Note: the PDK is modified. The flow below ran on IHP SG13G2 with a modified .lib file, in which the cells' delays, pin capacitances and power were randomly rescaled. The results are therefore not those of the original IHP SG13G2. The other PDK files (.lef, .gds, wire RC) are unchanged.

## config.mk

```make
export PLATFORM = ihp-sg13g2
export DESIGN_NAME = uart_rx_os
export DESIGN_NICKNAME = d
export VERILOG_FILES = /design/src/rtl/uart_rx_os.sv
export SDC_FILE = /design/constraint.sdc
export NUM_CORES = 1
export LEC_CHECK = 0
export ABC_AREA = 1
export BUFFER_PORTS_ARGS = -buffer_cell sg13g2_buf_2
export CAP_MARGIN = 10
export CORE_UTILIZATION = 45
export DETAILED_ROUTE_END_ITERATION = 12
export LIB_FILES = /design/modified/sg13g2_stdcell_typ_1p20V_25C.lib
export MAX_ROUTING_LAYER = Metal4
export PLACE_DENSITY_LB_ADDON = 0.12
export REMOVE_ABC_BUFFERS = 1
export SLEW_MARGIN = 5
export SYNTH_ARGS = -nofsm -noshare
export SYNTH_HDL_FRONTEND = slang
export SYNTH_SLANG_ARGS = --single-unit
```

## constraint.sdc

```tcl
create_clock -name clk -period 1.5 [get_ports clk]
set_input_delay 0.075 -clock clk [delete_from_list [all_inputs] [get_ports clk]]
set_output_delay 0.075 -clock clk [all_outputs]
set_load 0.02 [all_outputs]
```

## src/rtl/uart_rx_os.sv

```systemverilog
// Oversampling UART receiver: 2-flop synchroniser, start/data/parity/stop
// sampler with false-start rejection, and a show-ahead receive FIFO with overrun.
module uart_rx_os #(
    parameter int DATA_BITS  = 8,
    parameter int OVERSAMPLE = 16,
    parameter int PARITY_EN  = 0,
    parameter int PARITY_ODD = 0,
    parameter int STOP_BITS  = 1,
    parameter int FIFO_DEPTH = 4
) (
    input  logic                          clk,
    input  logic                          Rst,
    input  logic                          tick,
    input  logic                          rx,
    input  logic                          rd_ready,
    input  logic                          clr_ovr,
    output logic [DATA_BITS-1:0]          rd_data,
    output logic                          rd_valid,
    output logic                          rd_frame_err,
    output logic                          rd_parity_err,
    output logic                          overrun,
    output logic [$clog2(FIFO_DEPTH):0]   fifo_count
);

    localparam int TW = $clog2(OVERSAMPLE);
    localparam int BW = $clog2(DATA_BITS);
    localparam int PW = $clog2(FIFO_DEPTH);
    localparam int EW = DATA_BITS + 2;

    localparam logic [TW-1:0] MID_TICK  = TW'(OVERSAMPLE / 2 - 1);
    localparam logic [TW-1:0] LAST_TICK = TW'(OVERSAMPLE - 1);
    localparam logic [BW-1:0] LAST_DATA = BW'(DATA_BITS - 1);
    localparam logic [BW-1:0] LAST_STOP = BW'(STOP_BITS - 1);
    localparam logic          ODD       = (PARITY_ODD != 0);
    localparam logic          PEN       = (PARITY_EN != 0);

    typedef enum logic [2:0] {
        S_IDLE,
        S_START,
        S_DATA,
        S_PARITY,
        S_STOP
    } state_t;

    state_t               state_q, state_d;
    logic                 rx_meta_q, rxs_q;
    logic [TW-1:0]        tick_cnt_q, tick_cnt_d;
    logic [BW-1:0]        bit_idx_q, bit_idx_d;
    logic [DATA_BITS-1:0] shreg_q, shreg_d;
    logic                 ferr_q, ferr_d;
    logic                 perr_q, perr_d;
    logic                 push;
    logic [EW-1:0]        push_entry;

    always_ff @(posedge clk or posedge Rst) begin
        if (Rst) begin
            rx_meta_q <= 1'b1;
            rxs_q     <= 1'b1;
        end else begin
            rx_meta_q <= rx;
            rxs_q     <= rx_meta_q;
        end
    end

    always_ff @(posedge clk or posedge Rst) begin
        if (Rst) begin
            state_q    <= S_IDLE;
            tick_cnt_q <= '0;
            bit_idx_q  <= '0;
            shreg_q    <= '0;
            ferr_q     <= 1'b0;
            perr_q     <= 1'b0;
        end else begin
            state_q    <= state_d;
            tick_cnt_q <= tick_cnt_d;
            bit_idx_q  <= bit_idx_d;
            shreg_q    <= shreg_d;
            ferr_q     <= ferr_d;
            perr_q     <= perr_d;
        end
    end

    always_comb begin
        state_d    = state_q;
        tick_cnt_d = tick_cnt_q;
        bit_idx_d  = bit_idx_q;
        shreg_d    = shreg_q;
        ferr_d     = ferr_q;
        perr_d     = perr_q;
        push       = 1'b0;
        push_entry = {shreg_q, ferr_q | ~rxs_q, perr_q};
        if (tick) begin
            case (state_q)
                S_IDLE: begin
                    if (!rxs_q) begin
                        state_d    = S_START;
                        tick_cnt_d = '0;
                    end
                end
                S_START: begin
                    if (tick_cnt_q == MID_TICK) begin
                        tick_cnt_d = '0;
                        bit_idx_d  = '0;
                        ferr_d     = 1'b0;
                        perr_d     = 1'b0;
                        state_d    = rxs_q ? S_IDLE : S_DATA;
                    end else begin
                        tick_cnt_d = tick_cnt_q + 1'b1;
                    end
                end
                S_DATA: begin
                    if (tick_cnt_q == LAST_TICK) begin
                        // LSB-first shift: after DATA_BITS samples bit 0 holds the first one
                        shreg_d    = {rxs_q, shreg_q[DATA_BITS-1:1]};
                        tick_cnt_d = '0;
                        if (bit_idx_q == LAST_DATA) begin
                            bit_idx_d = '0;
                            state_d   = PEN ? S_PARITY : S_STOP;
                        end else begin
                            bit_idx_d = bit_idx_q + 1'b1;
                        end
                    end else begin
                        tick_cnt_d = tick_cnt_q + 1'b1;
                    end
                end
                S_PARITY: begin
                    if (tick_cnt_q == LAST_TICK) begin
                        perr_d     = ((^shreg_q) ^ rxs_q) != ODD;
                        tick_cnt_d = '0;
                        state_d    = S_STOP;
                    end else begin
                        tick_cnt_d = tick_cnt_q + 1'b1;
                    end
                end
                S_STOP: begin
                    if (tick_cnt_q == LAST_TICK) begin
                        ferr_d     = ferr_q | ~rxs_q;
                        tick_cnt_d = '0;
                        if (bit_idx_q == LAST_STOP) begin
                            push      = 1'b1;
                            bit_idx_d = '0;
                            state_d   = S_IDLE;
                        end else begin
                            bit_idx_d = bit_idx_q + 1'b1;
                        end
                    end else begin
                        tick_cnt_d = tick_cnt_q + 1'b1;
                    end
                end
                default: state_d = S_IDLE;
            endcase
        end
    end

    logic [EW-1:0] mem_q [FIFO_DEPTH];
    logic [PW-1:0] wr_ptr_q, rd_ptr_q;
    logic [PW:0]   count_q;
    logic          ovr_q;
    logic          full, do_pop, do_wr, drop;
    logic [EW-1:0] head;

    assign full   = (count_q == (PW+1)'(FIFO_DEPTH));
    assign do_pop = (count_q != '0) & rd_ready;
    // A full FIFO still accepts a push when the head leaves on the same edge
    assign do_wr  = push & (~full | do_pop);
    assign drop   = push & full & ~do_pop;

    always_ff @(posedge clk or posedge Rst) begin
        if (Rst) begin
            for (int unsigned i = 0; i < FIFO_DEPTH; i++) begin
                mem_q[i] <= '0;
            end
            wr_ptr_q <= '0;
            rd_ptr_q <= '0;
            count_q  <= '0;
            ovr_q    <= 1'b0;
        end else begin
            if (do_wr) begin
                mem_q[wr_ptr_q] <= push_entry;
                wr_ptr_q        <= wr_ptr_q + 1'b1;
            end
            if (do_pop) begin
                rd_ptr_q <= rd_ptr_q + 1'b1;
            end
            case ({do_wr, do_pop})
                2'b10:   count_q <= count_q + 1'b1;
                2'b01:   count_q <= count_q - 1'b1;
                default: count_q <= count_q;
            endcase
            if (drop) begin
                ovr_q <= 1'b1;
            end else if (clr_ovr) begin
                ovr_q <= 1'b0;
            end
        end
    end

    assign head          = mem_q[rd_ptr_q];
    assign rd_data       = head[EW-1:2];
    assign rd_frame_err  = head[1];
    assign rd_parity_err = head[0];
    assign rd_valid      = (count_q != '0);
    assign overrun       = ovr_q;
    assign fifo_count    = count_q;

endmodule

```

## ihp-sg13g2_excerpts/config.mk

```make
# From ihp-sg13g2/config.mk (excerpt)
# A value set with ?= is a default, which the design's own settings replace.
export DONT_USE_CELLS += \
sg13g2_lgcp_1 \
sg13g2_sighold \
sg13g2_slgcp_1 \
sg13g2_dfrbp_2
export CORE_MARGIN ?= 17.5
export PLACE_DENSITY ?= 0.65
export MIN_ROUTING_LAYER    ?= Metal2
export MAX_ROUTING_LAYER    ?= Metal5
```

## ihp-sg13g2_excerpts/tech.lef

```lef
# From ihp-sg13g2/lef/sg13g2_tech.lef (excerpt)
LAYER Metal2
  TYPE ROUTING ;
  DIRECTION VERTICAL ;
  PITCH 0.48 ;
  WIDTH 0.20 ;
END Metal2
LAYER Metal3
  TYPE ROUTING ;
  DIRECTION HORIZONTAL ;
  PITCH 0.42 ;
  WIDTH 0.20 ;
END Metal3
LAYER Metal4
  TYPE ROUTING ;
  DIRECTION VERTICAL ;
  PITCH 0.48 ;
  WIDTH 0.20 ;
END Metal4
LAYER Metal5
  TYPE ROUTING ;
  DIRECTION HORIZONTAL ;
  PITCH 0.42 ;
  WIDTH 0.20 ;
END Metal5
# From ihp-sg13g2/lef/sg13g2_stdcell.lef (excerpt)
SITE CoreSite
  CLASS CORE ;
  SIZE 0.48 BY 3.78 ;
END CoreSite
```

## ihp-sg13g2_excerpts/setRC.tcl

```tcl
# From ihp-sg13g2/setRC.tcl (excerpt)
# kohm/um and pF/um, for estimates until the routed wires are extracted.
set_layer_rc -layer Metal2 -resistance 2.53519E-03 -capacitance 1.69121E-04
set_layer_rc -layer Metal3 -resistance 1.54329E-03 -capacitance 1.82832E-04
set_layer_rc -layer Metal4 -resistance 6.31424E-04 -capacitance 1.66454E-04
set_layer_rc -layer Metal5 -resistance 6.84051E-04 -capacitance 8.57431E-05
set_wire_rc -signal -resistance 2.07259E-03 -capacitance 1.73072E-04
set_wire_rc -clock -resistance 2.48603E-03 -capacitance 1.44812E-04
```

## ihp-sg13g2_excerpts/modified/cells.lib

```liberty
/* Modified .lib (not the original IHP SG13G2 values) */
/* Excerpt of the modified library that the flow read. It holds, for a selection of cell families,
   the type with the most instances after synthesis of run 1. Some cells of the worst setup path
   after layout of run 1 are included. Some of that path's arcs have their delay table, with only
   the index points near the path's slews and loads. Further tables are examples, with their first
   few index points only. Other cells, attributes and tables are omitted. */
/* /design/modified/sg13g2_stdcell_typ_1p20V_25C.lib (modified) */
library (sg13g2_stdcell_typ_1p20V_25C) {
  delay_model : table_lookup;
  capacitive_load_unit (1,pf);
  leakage_power_unit : "1pW";
  time_unit : "1ns";
  voltage_unit : "1V";
  input_threshold_pct_fall : 50;
  input_threshold_pct_rise : 50;
  nom_voltage : 1.2;
  output_threshold_pct_fall : 50;
  output_threshold_pct_rise : 50;
  slew_lower_threshold_pct_fall : 20;
  slew_lower_threshold_pct_rise : 20;
  slew_upper_threshold_pct_fall : 80;
  slew_upper_threshold_pct_rise : 80;
  power_lut_template (POWER_7x7ds1) {
    variable_1 : input_transition_time;
    variable_2 : total_output_net_capacitance;
  }
  lu_table_template (TIMING_DELAY_7x7ds1) {
    variable_1 : input_net_transition;
    variable_2 : total_output_net_capacitance;
  }
  power_lut_template (passive_POWER_7x1ds1) {
    variable_1 : input_transition_time;
  }
  cell (sg13g2_a21oi_1) {
    area : 9.072;
    cell_leakage_power : 108.753;
    pin (Y) {
      direction : "output";
      function : "!((A1*A2)+B1)";
      timing () {
        related_pin : "A1";
        timing_sense : negative_unate;
        timing_type : combinational;
        cell_rise (TIMING_DELAY_7x7ds1) {
          index_1 ("0.0186, 0.0966, 0.174");
          index_2 ("0.001, 0.0234");
          values ( \
            "0.0375282, 0.142962", \
            "0.0581182, 0.16893", \
            "0.0693893, 0.190762" \
          );
        }
      }
    }
    pin (A1) {
      direction : "input";
      capacitance : 0.00268239;
    }
    pin (A2) {
      direction : "input";
      capacitance : 0.00271405;
    }
    pin (B1) {
      direction : "input";
      capacitance : 0.00256168;
    }
  }
  cell (sg13g2_buf_1) {
    area : 7.2576;
    cell_leakage_power : 69.4997;
    pin (X) {
      direction : "output";
      function : "A";
      timing () {
        related_pin : "A";
        timing_sense : positive_unate;
        timing_type : combinational;
        cell_rise (TIMING_DELAY_7x7ds1) {
          index_1 ("0.0186, 0.0966, 0.174, 0.3294");
          index_2 ("0.0234, 0.039, 0.0648");
          values ( \
            "0.0772611, 0.106457, 0.154649", \
            "0.0999828, 0.129226, 0.177342", \
            "0.114422, 0.14361, 0.191807", \
            "0.135812, 0.164945, 0.212924" \
          );
        }
      }
    }
    pin (A) {
      direction : "input";
      capacitance : 0.00228602;
    }
  }
  cell (sg13g2_buf_2) {
    area : 9.072;
    pin (X) {
      direction : "output";
      function : "A";
      timing () {
        related_pin : "A";
        timing_sense : positive_unate;
        timing_type : combinational;
        cell_rise (TIMING_DELAY_7x7ds1) {
          index_1 ("0.0966, 0.174, 0.3294");
          index_2 ("0.001, 0.0468");
          values ( \
            "0.0626506, 0.110364", \
            "0.0788811, 0.127587", \
            "0.102371, 0.15391" \
          );
        }
      }
    }
    pin (A) {
      direction : "input";
      capacitance : 0.00264545;
    }
  }
  cell (sg13g2_dfrbpq_1) {
    area : 48.9888;
    cell_leakage_power : 607.514;
    pin (Q) {
      direction : "output";
      function : "IQ";
      timing () {
        related_pin : "CLK";
        timing_sense : non_unate;
        timing_type : rising_edge;
        cell_rise (TIMING_DELAY_7x7ds1) {
          index_1 ("0.0186, 0.0966");
          index_2 ("0.0234, 0.039");
          values ( \
            "0.210478, 0.251628", \
            "0.246717, 0.287977" \
          );
        }
      }
    }
    pin (CLK) {
      direction : "input";
      capacitance : 0.00360058;
      internal_power () {
        rise_power (passive_POWER_7x1ds1) {
          index_1 ("0.0186, 0.0966");
          values ( \
            "0.00894791, 0.00863501" \
          );
        }
      }
    }
    pin (D) {
      direction : "input";
      capacitance : 0.00184551;
    }
    pin (RESET_B) {
      direction : "input";
      capacitance : 0.00661266;
    }
    ff (IQ,IQN) {
      clear : "RESET_B'";
      clocked_on : "CLK";
      next_state : "D";
    }
  }
  cell (sg13g2_inv_1) {
    area : 5.4432;
    cell_leakage_power : 47.2524;
    pin (Y) {
      direction : "output";
      function : "!(A)";
      timing () {
        related_pin : "A";
        timing_sense : negative_unate;
        timing_type : combinational;
        cell_rise (TIMING_DELAY_7x7ds1) {
          index_1 ("0.0186, 0.0966, 0.174");
          index_2 ("0.001, 0.0234, 0.039");
          values ( \
            "0.0176856, 0.0730113, 0.110198", \
            "0.0342567, 0.109546, 0.148214", \
            "0.042535, 0.138486, 0.181664" \
          );
        }
      }
    }
    pin (A) {
      direction : "input";
      capacitance : 0.00306817;
    }
  }
  cell (sg13g2_nand2_1) {
    area : 7.2576;
    cell_leakage_power : 54.4346;
    pin (Y) {
      direction : "output";
      function : "!(A*B)";
      timing () {
        related_pin : "A";
        timing_sense : negative_unate;
        timing_type : combinational;
        cell_rise (TIMING_DELAY_7x7ds1) {
          index_1 ("0.0186, 0.0966, 0.174");
          index_2 ("0.001, 0.0234");
          values ( \
            "0.016357, 0.0625394", \
            "0.031468, 0.0932494", \
            "0.0390091, 0.117582" \
          );
        }
      }
      internal_power () {
        related_pin : "B";
        rise_power (POWER_7x7ds1) {
          index_1 ("0.0186, 0.0966, 0.174");
          index_2 ("0.001, 0.0234");
          values ( \
            "0.00262787, 0.00282663", \
            "0.00242235, 0.00264324", \
            "0.00257908, 0.00256016" \
          );
        }
      }
    }
    pin (A) {
      direction : "input";
      capacitance : 0.00277049;
    }
    pin (B) {
      direction : "input";
      capacitance : 0.002859;
    }
  }
  cell (sg13g2_nor2_1) {
    area : 7.2576;
    cell_leakage_power : 89.5574;
    pin (Y) {
      direction : "output";
      function : "!(A+B)";
      timing () {
        related_pin : "A";
        timing_sense : negative_unate;
        timing_type : combinational;
        cell_rise (TIMING_DELAY_7x7ds1) {
          index_1 ("0.0186, 0.0966, 0.174");
          index_2 ("0.001, 0.0234");
          values ( \
            "0.0343973, 0.141792", \
            "0.0538007, 0.167313", \
            "0.0643438, 0.189581" \
          );
        }
      }
    }
    pin (A) {
      direction : "input";
      capacitance : 0.00307109;
    }
    pin (B) {
      direction : "input";
      capacitance : 0.00294825;
    }
  }
  cell (sg13g2_o21ai_1) {
    area : 9.072;
    cell_leakage_power : 162.099;
    pin (Y) {
      direction : "output";
      function : "!((A1+A2)*B1)";
      timing () {
        related_pin : "A1";
        timing_sense : negative_unate;
        timing_type : combinational;
        cell_fall (TIMING_DELAY_7x7ds1) {
          index_1 ("0.0186, 0.0966");
          index_2 ("0.001, 0.0234");
          values ( \
            "0.0583918, 0.178144", \
            "0.0922474, 0.222459" \
          );
        }
      }
      timing () {
        related_pin : "A2";
        timing_sense : negative_unate;
        timing_type : combinational;
        cell_rise (TIMING_DELAY_7x7ds1) {
          index_1 ("0.0186, 0.0966");
          index_2 ("0.001, 0.0234");
          values ( \
            "0.0736896, 0.272619", \
            "0.110751, 0.31751" \
          );
        }
      }
      internal_power () {
        related_pin : "B1";
        rise_power (POWER_7x7ds1) {
          index_1 ("0.0186, 0.0966");
          index_2 ("0.001, 0.0234");
          values ( \
            "0.00243386, 0.00317192", \
            "0.00221345, 0.00283272" \
          );
        }
      }
    }
    pin (A1) {
      direction : "input";
      capacitance : 0.00367499;
    }
    pin (A2) {
      direction : "input";
      capacitance : 0.00364125;
    }
    pin (B1) {
      direction : "input";
      capacitance : 0.0034985;
    }
  }
  cell (sg13g2_xnor2_1) {
    area : 14.5152;
    cell_leakage_power : 149.971;
    pin (Y) {
      direction : "output";
      function : "!(A^B)";
      timing () {
        related_pin : "A";
        timing_sense : non_unate;
        timing_type : combinational;
        cell_rise (TIMING_DELAY_7x7ds1) {
          index_1 ("0.0186, 0.0966, 0.174");
          index_2 ("0.001, 0.0234");
          values ( \
            "0.0386212, 0.132355", \
            "0.0581758, 0.155194", \
            "0.0703235, 0.174921" \
          );
        }
      }
    }
    pin (A) {
      direction : "input";
      capacitance : 0.00713967;
    }
    pin (B) {
      direction : "input";
      capacitance : 0.00646215;
    }
  }
}
```

# results with the modified .lib
=== Use of the excerpt's cells after synthesis of run 1 ===
{| class="wikitable"
|+ Instances and area
! library cell !! count !! area (µm²)
|-
| nand2_1 || 150 || 1,088.6
|-
| dfrbpq_1 || 70 || 3,429.2
|-
| inv_1 || 40 || 217.7
|-
| o21ai_1 || 37 || 335.7
|-
| nor2_1 || 20 || 145.2
|-
| a21oi_1 || 19 || 172.4
|-
| xnor2_1 || 11 || 159.7
|-
| buf_1 || 10 || 72.6
|-
| buf_2 || 3 || 27.2
|-
| other types (13) || 74 || 754.7
|-
| total || 434 || 6,402.9
|}

=== Worst setup path after layout of run 1, arc by arc ===
Loads are pin plus wire capacitance. Wire resistance can move a delay away from a plain table lookup.

* Path type: register -> output
* Launch clock arrival: 0.2141 ns

{| class="wikitable"
|+ Arc by arc
! library cell !! timing arc !! transitions !! input wire delay (ns) !! slew at the input (ns) !! load (pF) !! arc delay (ns)
|-
| dfrbpq_1 || CLK -> Q || rise -> rise || 0.0000 || 0.0212 || 0.0349 || 0.2415
|-
| buf_1 || A -> X || rise -> rise || 0.0010 || 0.1395 || 0.0472 || 0.1514
|-
| buf_1 || A -> X || rise -> rise || 0.0022 || 0.1323 || 0.0331 || 0.1245
|-
| o21ai_1 || A1 -> Y || rise -> fall || 0.0004 || 0.0943 || 0.0044 || 0.1109
|-
| o21ai_1 || A2 -> Y || fall -> rise || 0.0000 || 0.0662 || 0.0036 || 0.1200
|-
| buf_2 || A -> X || rise -> rise || 0.0000 || 0.0975 || 0.0230 || 0.0856
|}

* Arrival time: 1.0520 ns
* Data required time: 1.4250 ns
* Slack: 0.3730 ns

# results with the modified .lib
==> impl_metrics.json, run 1 <==
{
  "chipHeight_um": 154.3,
  "setup_viol": 0,
  "synth-seq-cells": 70,
  "yosysSeqAreaShare_pct": 53.56,
  "htreeDepth": 4,
  "via_per_inst": 5.814,
  "num_rows": 31,
  "syn-cell-area_um2": 6403,
  "antenna_found_initial": 0,
  "power.internal_mw": 3.664,
  "fin_util_pct": 52.44,
  "area_growth_syn_to_layout_pct": 13.77,
  "syn_inst": 434,
  "path_max_fanout": 8,
  "wl_metal3_mm": 4.654,
  "drtAntennaViolNets": 0,
  "worstMarginPinSlew_ns": 0.2519,
  "cts_made_buffers": 17,
  "cp-end-kind": "output port",
  "cts_sinks": 70,
  "period_minus_slack_ns": 1.127,
  "dp.final_hpwl_mm": 8.204,
  "routedWlPerCell_um": 22.02,
  "synth_warnings": 1,
  "critPathSlowestCell": "dfrbpq_1",
  "fillers": 808,
  "synth_cell_type_count": 22,
  "fanout_violations": 1,
  "drive_above_1_share_pct": 13.37,
  "cp_top_family": "buffers and inverters",
  "cts-root-buf": "buf_4",
  "worstPathRequired_ns": 1.42,
  "min_period_over_period_pct": 75.13,
  "slew_violations": 0,
  "slew_headroom_pct": 89.95,
  "drt_first_iter_violations": 146,
  "whs_ns": 0.02011,
  "worstPathArrival_ns": 1.05,
  "final_common_cell": "nand2_1",
  "firstDrtPassIters": 6,
  "multi_input_area_um2": 2635,
  "power_density_nw_per_um2": 712.9,
  "p_switching_mw": 1.529,
  "placed_area_um2": 6715,
  "syn-mean-instance-area_um2": 14.75,
  "combinationalPowerShare_pct": 25.1,
  "p_clk_share_pct": 28.9,
  "core_area_um2": 13890,
  "dieArea_um2": 23800,
  "final_cell_mix": "nand2_1, dfrbpq_1, inv_1",
  "io_pins": 21,
  "grt_usage_pct": 9.606,
  "clock_latency_ns": 0.22,
  "tns_ns": 0,
  "drc": 0,
  "clk_pin_slew_ns": 0.02,
  "hp-class": "primary input to flip-flop",
  "rsz0062_at_grt": "false",
  "status": "finished, violations left",
  "cts_buffer_depth": 2,
  "cts_resized": 0,
  "final_nets": 499,
  "cts_tree": "built",
  "tapCellCount": 0,
  "clock_skew_ns": 0.003024,
  "p_leak_nw": 339.2,
  "hold_viol": 0,
  "fmax_mhz": 887.3,
  "path_buf_inv": 3,
  "start_util_pct": 46.09,
  "sw_frac_of_total_pct": 29.45,
  "grt_overflow_total": 0,
  "seq_area_um2": 3429,
  "fin_cells": 501,
  "drv_cap": 0,
  "crit_type": "flip-flop to output port",
  "violations": "max-fanout violations",
  "place_inst": 472,
  "grt_pass1_wl_mm": 18.55,
  "dr_total_vias": 2913,
  "port_buffers": 20,
  "grt_max_degree": 17,
  "wl_metal2_mm": 6.121,
  "dr_wl_metal4_um": 257,
  "pwr-share-seq_pct": 46.0,
  "critPathLaunchType": "flip-flop",
  "finalInstanceArea_um2": 7285,
  "globalplace.congestion": 0.5568,
  "wirelength_mm": 11.03,
  "cp_slowest_stage_delay_ns": 0.24,
  "grt_pass1_vias": 3012,
  "peakVddDrop_uv": 12420,
  "insertedDiodeCount": 0,
  "crit_chain": "buf_1 -> buf_1 -> o21ai_1 -> o21ai_1 -> buf_2",
  "die_x_um": 154.3
}
==> final timing paths <==
kind                                   from       endpoint  slack (ns)  cells after the start
min in group asynchronous               Rst     shreg_q[6]        0.12                      2
worst max register to register   state_q[0]      mem_q[28]        0.39                     11
worst min-delay path               rd_ready    rd_ptr_q[1]        0.02                      3
max in group asynchronous               Rst  fifo_count[2]        0.96                      4
worst min register to register    rx_meta_q          rxs_q        0.18                      0
worst max-delay path            rd_ptr_q[0]     rd_data[6]        0.37                      5
==> worst register-to-register path, stage delays in order (launching register included) <==
cell      delay, ns
dfrbpq_1       0.20
nor2_2         0.07
nand2_2        0.06
inv_2          0.04
nand2_2        0.03
nor2_2         0.09
nand2_2        0.11
nor2_2         0.15
nand2_2        0.08
buf_1          0.10
nand2_1        0.04
nand2_1        0.03
==> power groups by stage <==
stage | Sequential [mW] | Combinational, mW | Clock [mW]
6_report | 2.39 | 1.30 | 1.50
5_1_grt | 2.41 | 1.46 | 1.62
4_1_cts | 2.39 | 1.32 | 1.53
3_5_place_dp | 2.40 | 1.31 | 0
3_3_place_gp | 2.39 | 1.30 | 0
2_1_floorplan | 2.47 | 0.836 | 0
==> area by class of cell <==
cell class	count	share of cell area [%]
clock buffer	27	7.372
inverter	43	3.288
multi-input combinational	308	36.16
sequential	70	47.07
timing repair buffer	53	6.102
==> cell usage after synthesis (all sizes together) <==
cell,number,area share [%]
a21oi,19,2.7
a22oi,2,0.34
buf,13,1.6
dfrbpq,70,54
inv,43,3.7
nand2,156,18
nand2b,7,0.99
nand3,25,3.5
nand3b,1,0.20
nand4,6,1.0
nor2,23,2.8
nor2b,11,1.6
nor3,6,1.3
o21ai,37,5.2
xnor2,11,2.5
xor2,4,0.91
==> kinds of logic after synthesis <==
group	share of synthesized area (%)
xor+xnor	3.400
simple gates	29.47
buf+inv	5.299
flops	53.56
compound gates	8.273
==> what timing repair did <==
item | 4_1_cts | 5_1_grt
setup buffers | 0 | 0
hold endpoints to repair | 2 | 0
hold buffers | 2 | 0
==> stage by stage <==
step | worst slack, ns | power (mW)
final | 0.3730 | 5.193
after global routing | 0.2674 | 5.491
after CTS | 0.3653 | 5.236
after detailed placement | 0.4007 | 3.707
after global placement | 0.4316 | 3.688
after floorplan | -0.1175 | 3.305
==> per-layer routing <==
layer	track usage [%]	up-vias	part of all wire, %
Metal1	-	1565	-
Metal5	-	-	0
Metal2	17.99	1301	55
Metal4	0.1155	0	2.3
Metal3	10.45	47	42
==> flip-flops by register name, summed over array words and instances, names as in the netlist <==
signal / flops
ferr_q: 1
rd_ptr_q: 2
shreg_q: 8
state_q: 3
mem_q: 40
perr_q: 1
bit_idx_q: 3
wr_ptr_q: 2
overrun: 1
fifo_count: 3
tick_cnt_q: 4
rxs_q: 1
rx_meta_q: 1
Note: power is estimated with default switching activity, not from simulation.
==> run 2, diff against run 1 <==
--- a/config.mk
+++ b/config.mk
@@ -5,7 +5,7 @@
 export SDC_FILE = /design/constraint.sdc
 export NUM_CORES = 1
 export LEC_CHECK = 0
-export ABC_AREA = 1
+export ABC_AREA = 0
 export BUFFER_PORTS_ARGS = -buffer_cell sg13g2_buf_2
 export CAP_MARGIN = 10
 export CORE_UTILIZATION = 45
==> constraint.sdc (replaced) <==
create_clock -name clk -period 1.05 [get_ports clk]
set_input_delay 0.0525 -clock clk [delete_from_list [all_inputs] [get_ports clk]]
set_output_delay 0.0525 -clock clk [all_outputs]
set_load 0.02 [all_outputs]
# results with the modified .lib
==> run 2 against run 1 <==
Compared with the run above:
- the flow still finishes with violations (max-fanout violations)
- design area grew 3.5%
- die area fell by 1.5%
- sequential power increased by 30%
- core utilization increased by 4.1 points
- combinational power fell by 45%
- largest cell class unchanged
==> impl_metrics.json, run 2 <==
{
  "cp-end-kind": "flip-flop",
  "final_nets": 391,
  "synth.area.top_cells": "dfrbpq_1, mux2_1, mux4_1, o21ai_1, xnor2_1",
  "grt_usage_pct": 8.625,
  "fin_cells": 393,
  "violations": "max-fanout violations",
  "place_inst": 357,
  "antenna_found_initial": 0,
  "chipHeight_um": 153.1,
  "htreeDepth": 4,
  "dp.final_hpwl_mm": 7.457,
  "hold_viol": 0,
  "clock_latency_ns": 0.21,
  "io_pins": 21,
  "synth_cell_type_count": 30,
  "dr_total_vias": 2402,
  "largest_register_ffs": 40,
  "critPathLaunchType": "flip-flop",
  "slew_headroom_pct": 91.82,
  "synth_commonest_cells": "dfrbpq_1, mux2_1, o21ai_1",
  "reg2reg_slack_ns": 0.03,
  "routedWlPerCell_um": 25.65,
  "largest_register": "mem_q",
  "port_buffers": 20,
  "fin_util_pct": 56.52,
  "drtAntennaViolNets": 0,
  "synth-seq-cells": 70,
  "synth_top_cell_area_share_pct": 54.64,
  "cts_buffer_depth": 2,
  "tns_ns": 0,
  "synth_top_cell_by_area": "dfrbpq_1",
  "dieArea_um2": 23440,
  "clk_pin_slew_ns": 0.02,
  "multi_input_area_um2": 2620,
  "clock_skew_ns": 0.002369,
  "cts-root-buf": "buf_4",
  "insertedDiodeCount": 0,
  "status": "finished, violations left",
  "final_common_cell": "dfrbpq_1",
  "wirelength_mm": 10.08,
  "dpl_worst_slack_ns": -0.03076,
  "grt_pass1_wl_mm": 16.53,
  "via_per_inst": 6.112,
  "worstMarginPinSlew_ns": 0.2052,
  "num_rows": 30,
  "die_x_um": 153.1,
  "worstPathArrival_ns": 1.12,
  "drt_first_iter_violations": 143,
  "fillers": 684,
  "syn_inst": 296,
  "grt_pass1_vias": 2605,
  "yosysSeqAreaShare_pct": 54.64,
  "rsz0062_at_grt": "true",
  "yosysMostFrequentCell": "dfrbpq_1",
  "min_period_over_period_pct": 97.40,
  "peakVddDrop_uv": 9546,
  "crit_type": "flip-flop to flip-flop",
  "power_density_nw_per_um2": 787.9,
  "syn-mean-instance-area_um2": 21.20,
  "path_max_fanout": 8,
  "worstPathRequired_ns": 1.14,
  "grt_max_degree": 17,
  "cts_sinks": 70,
  "seq_area_um2": 3431,
  "drive_above_1_share_pct": 20.87,
  "slew_violations": 0,
  "period_minus_slack_ns": 1.023,
  "cts_tree": "built",
  "p_leak_nw": 315.3,
  "globalplace.congestion": 0.5569,
  "start_util_pct": 47.06,
  "firstDrtPassIters": 4,
  "final_cell_mix": "dfrbpq_1, mux2_1, buf_1",
  "cts_made_buffers": 17,
  "fmax_mhz": 977.9,
  "reg_top3": "mem_q: 40 flops, shreg_q: 8 flops, tick_cnt_q: 4 flops",
  "drv_cap": 0,
  "hp-class": "primary input to asynchronous set/reset pin",
  "core_area_um2": 13340,
  "fin_ws_ns": 0.02735,
  "synth-main-ff-cell": "dfrbpq_1",
  "area_growth_syn_to_layout_pct": 20.09,
  "setup_viol": 0,
  "grt_overflow_total": 0,
  "fanout_violations": 1,
  "tapCellCount": 0,
  "drc": 0,
  "synth_warnings": 1,
  "syn-cell-area_um2": 6276
}
## run 2: cell types whose count changed after synthesis, moves of 6 or more
cell,before,now
nand2_2,6,0
inv_1,40,10
nand3_1,25,12
o21ai_1,37,21
buf_1,10,18
nor2_1,20,10
a21oi_1,19,10
nand2_1,150,13
mux4_1,0,10
mux2_1,0,47
and2_1,0,7
## run 2: where the power goes
group	switching, mW	internal [mW]
clock network	0.841	1.29
logic	0.420	0.289
registers	0.0456	3.05
total	1.31	4.63
## run 2: stage by stage
step	hold WS, ns	instance area [µm²]	power, mW
after floorplan	0.1001	6078	3.573
after CTS	0.1294	7430	5.937
after global routing	0.1402	7537	6.177
final	0.1388	7537	5.938
after detailed placement	0.1413	6804	3.779
after global placement	0.1388	6804	3.769
## run 2: timing repair
action | CTS | global route
hold endpoints to repair | 3 | 0
setup buffers | 3 | 3
hold buffers | 3 | 0
gates resized for setup | 5 | 18
endpoints found under the setup margin | 39 | 51
pin swaps | 4 | 6
gates cloned | 0 | 0
## run 2: kinds of logic (layout without fill, tap and decap cells)
family	after synthesis	in the layout	share of synthesized area (%)
simple gates	86	86	12.98
mux	57	57	19.66
buf+inv	33	130	4.019
flops	70	70	54.64
xor+xnor	13	13	3.007
compound gates	37	37	5.694
## run 2: critical path, stage by stage, from the launching register on
cell	delay, ns
dfrbpq_1	0.16
or3_1	0.15
nor4_2	0.11
and4_2	0.22
buf_8	0.07
mux2_1	0.19
## run 2: path summary, 6_finish.rpt
check	start	to	cells past startpoint
max	bit_idx_q[0]	mem_q[32]	5
min	Rst	fifo_count[2]	2
max reg2reg	bit_idx_q[0]	mem_q[32]	5
min reg2reg	rx_meta_q	rxs_q	0
max in group asynchronous	Rst	shreg_q[2]	4
min in group clk	tick	state_q[0]	5
## run 2: routing by layer
metal   wire length (µm)  vias to the layer above  track usage [%]
Metal2              5753                     1060            16.20
Metal1                 -                     1315                -
Metal3              4222                       27            9.428
Metal5                 0                        -                -
Metal4               106                        0                0
## run 2: layout make-up
class	instances	share of cell area (%)
Sequential cell	70	45.52
Timing Repair Buffer	93	11.87
Clock buffer	27	7.126
Multi-Input combinational cell	193	34.76
Inverter	10	0.7222
==> run 3, diff against run 2 <==
--- a/config.mk
+++ b/config.mk
@@ -8,12 +8,14 @@
 export ABC_AREA = 0
 export BUFFER_PORTS_ARGS = -buffer_cell sg13g2_buf_2
 export CAP_MARGIN = 10
+export CORE_ASPECT_RATIO = 0.7
 export CORE_UTILIZATION = 45
 export DETAILED_ROUTE_END_ITERATION = 12
 export LIB_FILES = /design/modified/sg13g2_stdcell_typ_1p20V_25C.lib
 export MAX_ROUTING_LAYER = Metal4
 export PLACE_DENSITY_LB_ADDON = 0.12
 export REMOVE_ABC_BUFFERS = 1
+export SETUP_SLACK_MARGIN = 0.05
 export SLEW_MARGIN = 5
 export SYNTH_ARGS = -nofsm -noshare
 export SYNTH_HDL_FRONTEND = slang
# results with the modified .lib
==> run 3 against run 2 <==
Compared with the run above:
- the run ends with max-fanout violations, negative setup slack unresolved
- first-iteration DRC count grew 34%
- via count up 10%
- design area rose by 10%
- combinational power increased by 36%
- clock skew increased by 0.0028 ns
- setup slack got worse by 0.040 ns
- cell count is 9.4% higher
- critical path type unchanged
==> impl_metrics.json, run 3 (synthesized netlist as in run 2, its figures left out) <==
{
  "status": "finished, violations left",
  "violations": "max-fanout violations, negative setup slack",
  "wl_metal2_mm": 5.446,
  "slew_headroom_pct": 92.05,
  "rsz0062_at_grt": "true",
  "largest_register": "mem_q",
  "drt_first_iter_violations": 191,
  "start_util_pct": 47.22,
  "final_nets": 428,
  "num_rows": 25,
  "slew_violations": 0,
  "hp-class": "primary input to flip-flop",
  "grt_pass1_wl_mm": 17.19,
  "final_common_cell": "buf_1",
  "crit_type": "flip-flop to flip-flop",
  "hold_end": "rd_ptr_q[0]",
  "worstPathArrival_ns": 1.14,
  "area_growth_syn_to_layout_pct": 32.70,
  "fin_cells": 430,
  "cts_tree": "built",
  "cts-root-buf": "buf_8",
  "htreeDepth": 4,
  "power_density_nw_per_um2": 886.8,
  "drc": 0,
  "via_per_inst": 6.158,
  "peakVddDrop_uv": 9542,
  "io_pins": 21,
  "routedWlPerCell_um": 26.33,
  "die_x_um": 176.2,
  "p_leak_nw": 290.4,
  "chipHeight_um": 133.8,
  "worstPathRequired_ns": 1.12,
  "r2r_start": "tick_cnt_q[0]",
  "fmax_mhz": 940.9,
  "drtAntennaViolNets": 0,
  "placed_area_um2": 6860,
  "cts_buffer_depth": 2,
  "finalInstanceArea_um2": 8328,
  "dr_wl_metal4_um": 286,
  "clock_skew_ns": 0.005182,
  "core_area_um2": 13290,
  "drive_above_1_share_pct": 24.19,
  "rr_endpoint": "mem_q[5]",
  "grt_overflow_total": 0,
  "reg_top3": "mem_q: 40 flops, shreg_q: 8 flops, tick_cnt_q: 4 flops",
  "setup_viol": 10,
  "drv_cap": 0,
  "grt_usage_pct": 9.227,
  "worstMarginPinSlew_ns": 0.1993,
  "cp-end-kind": "flip-flop",
  "clock_latency_ns": 0.19,
  "fin_ws_ns": -0.01276,
  "wirelength_mm": 11.32,
  "tapCellCount": 0,
  "globalplace.congestion": 0.5860,
  "grt_max_degree": 17,
  "path_max_fanout": 7,
  "fanout_violations": 1,
  "firstDrtPassIters": 4,
  "final_cell_mix": "buf_1, dfrbpq_1, mux2_1",
  "period_minus_slack_ns": 1.063,
  "cts_made_buffers": 17,
  "r2r.worst_path.cells": 9,
  "min_path_cells": 3,
  "antenna_found_initial": 0,
  "insertedDiodeCount": 0,
  "hold_start": "rd_ready",
  "hold_viol": 0,
  "clk_pin_slew_ns": 0.02,
  "dp.final_hpwl_mm": 7.737,
  "min_period_over_period_pct": 101.2,
  "critPathLaunchType": "flip-flop",
  "cts_sinks": 70,
  "dpl_worst_slack_ns": -0.06198,
  "dr_total_vias": 2648,
  "port_buffers": 20,
  "dieArea_um2": 23570,
  "grt_pass1_vias": 2752,
  "fin_util_pct": 62.66,
  "place_inst": 363,
  "reg2reg_slack_ns": -0.01,
  "wl_metal3_mm": 5.591,
  "power_mw": 7.386,
  "largest_register_ffs": 40
}
run 3: area by class of cell:
type                       instances  area, µm²
timing repair buffer             130       1283
multi-input combinational        193       2662
fill                             629       4962
sequential                        70       3435
clock buffer                      27      894.5
inverter                          10      54.43
run 3: where the power goes:
group	internal (mW)	switching [mW]	total (mW)
sequential	3.06	0.0472	3.11
combinational	0.442	0.525	0.967
clock	2.26	1.05	3.31
run 3: worst max-delay path: stages, from the launching register on:
cell and delay (ns):
dfrbpq_1 0.17, nand4_1 0.11, buf_1 0.07, nor4_2 0.09, buf_2 0.09, buf_2 0.05
nand4_1 0.07, buf_2 0.08, buf_8 0.06, mux2_1 0.16
run 3: worst max-delay path by stage:
stage / from / end / slack, ns / depth (start not counted)
6_report: tick_cnt_q[0] / mem_q[5] / -0.01 / 9
5_1_grt: tick_cnt_q[0] / mem_q[5] / -0.1 / 9
4_1_cts: tick_cnt_q[1] / mem_q[17] / 0.03 / 7
3_5_place_dp: bit_idx_q[0] / fifo_count[1] / -0.06 / 7
3_3_place_gp: tick_cnt_q[0] / mem_q[27] / -0.01 / 6
2_1_floorplan: Rst / bit_idx_q[0] / -0.54 / 1
run 3: layer usage:
layer	up-vias	GRT usage [%]	share of wire (%)
Metal2	1214	15.05	48
Metal1	1377	-	-
Metal5	-	-	0
Metal4	0	0.07829	2.5
Metal3	57	11.73	49
run 3: timing repair:
item,CTS,global route
endpoints found under the hold margin,2,0
pin swaps,12,22
setup buffers,21,17
hold buffers,2,0
resized for setup,13,40
endpoints found under the setup margin,57,62
run 3: metrics by stage:
stage / hold slack (ns) / setup TNS, ns
2_1_floorplan: 0.1001 / -59.07
3_3_place_gp: 0.1391 / -0.01574
3_5_place_dp: 0.1415 / -0.4634
4_1_cts: 0.02045 / 0
5_1_grt: 0.01936 / -2.898
6_report: 0.03606 / -0.06449
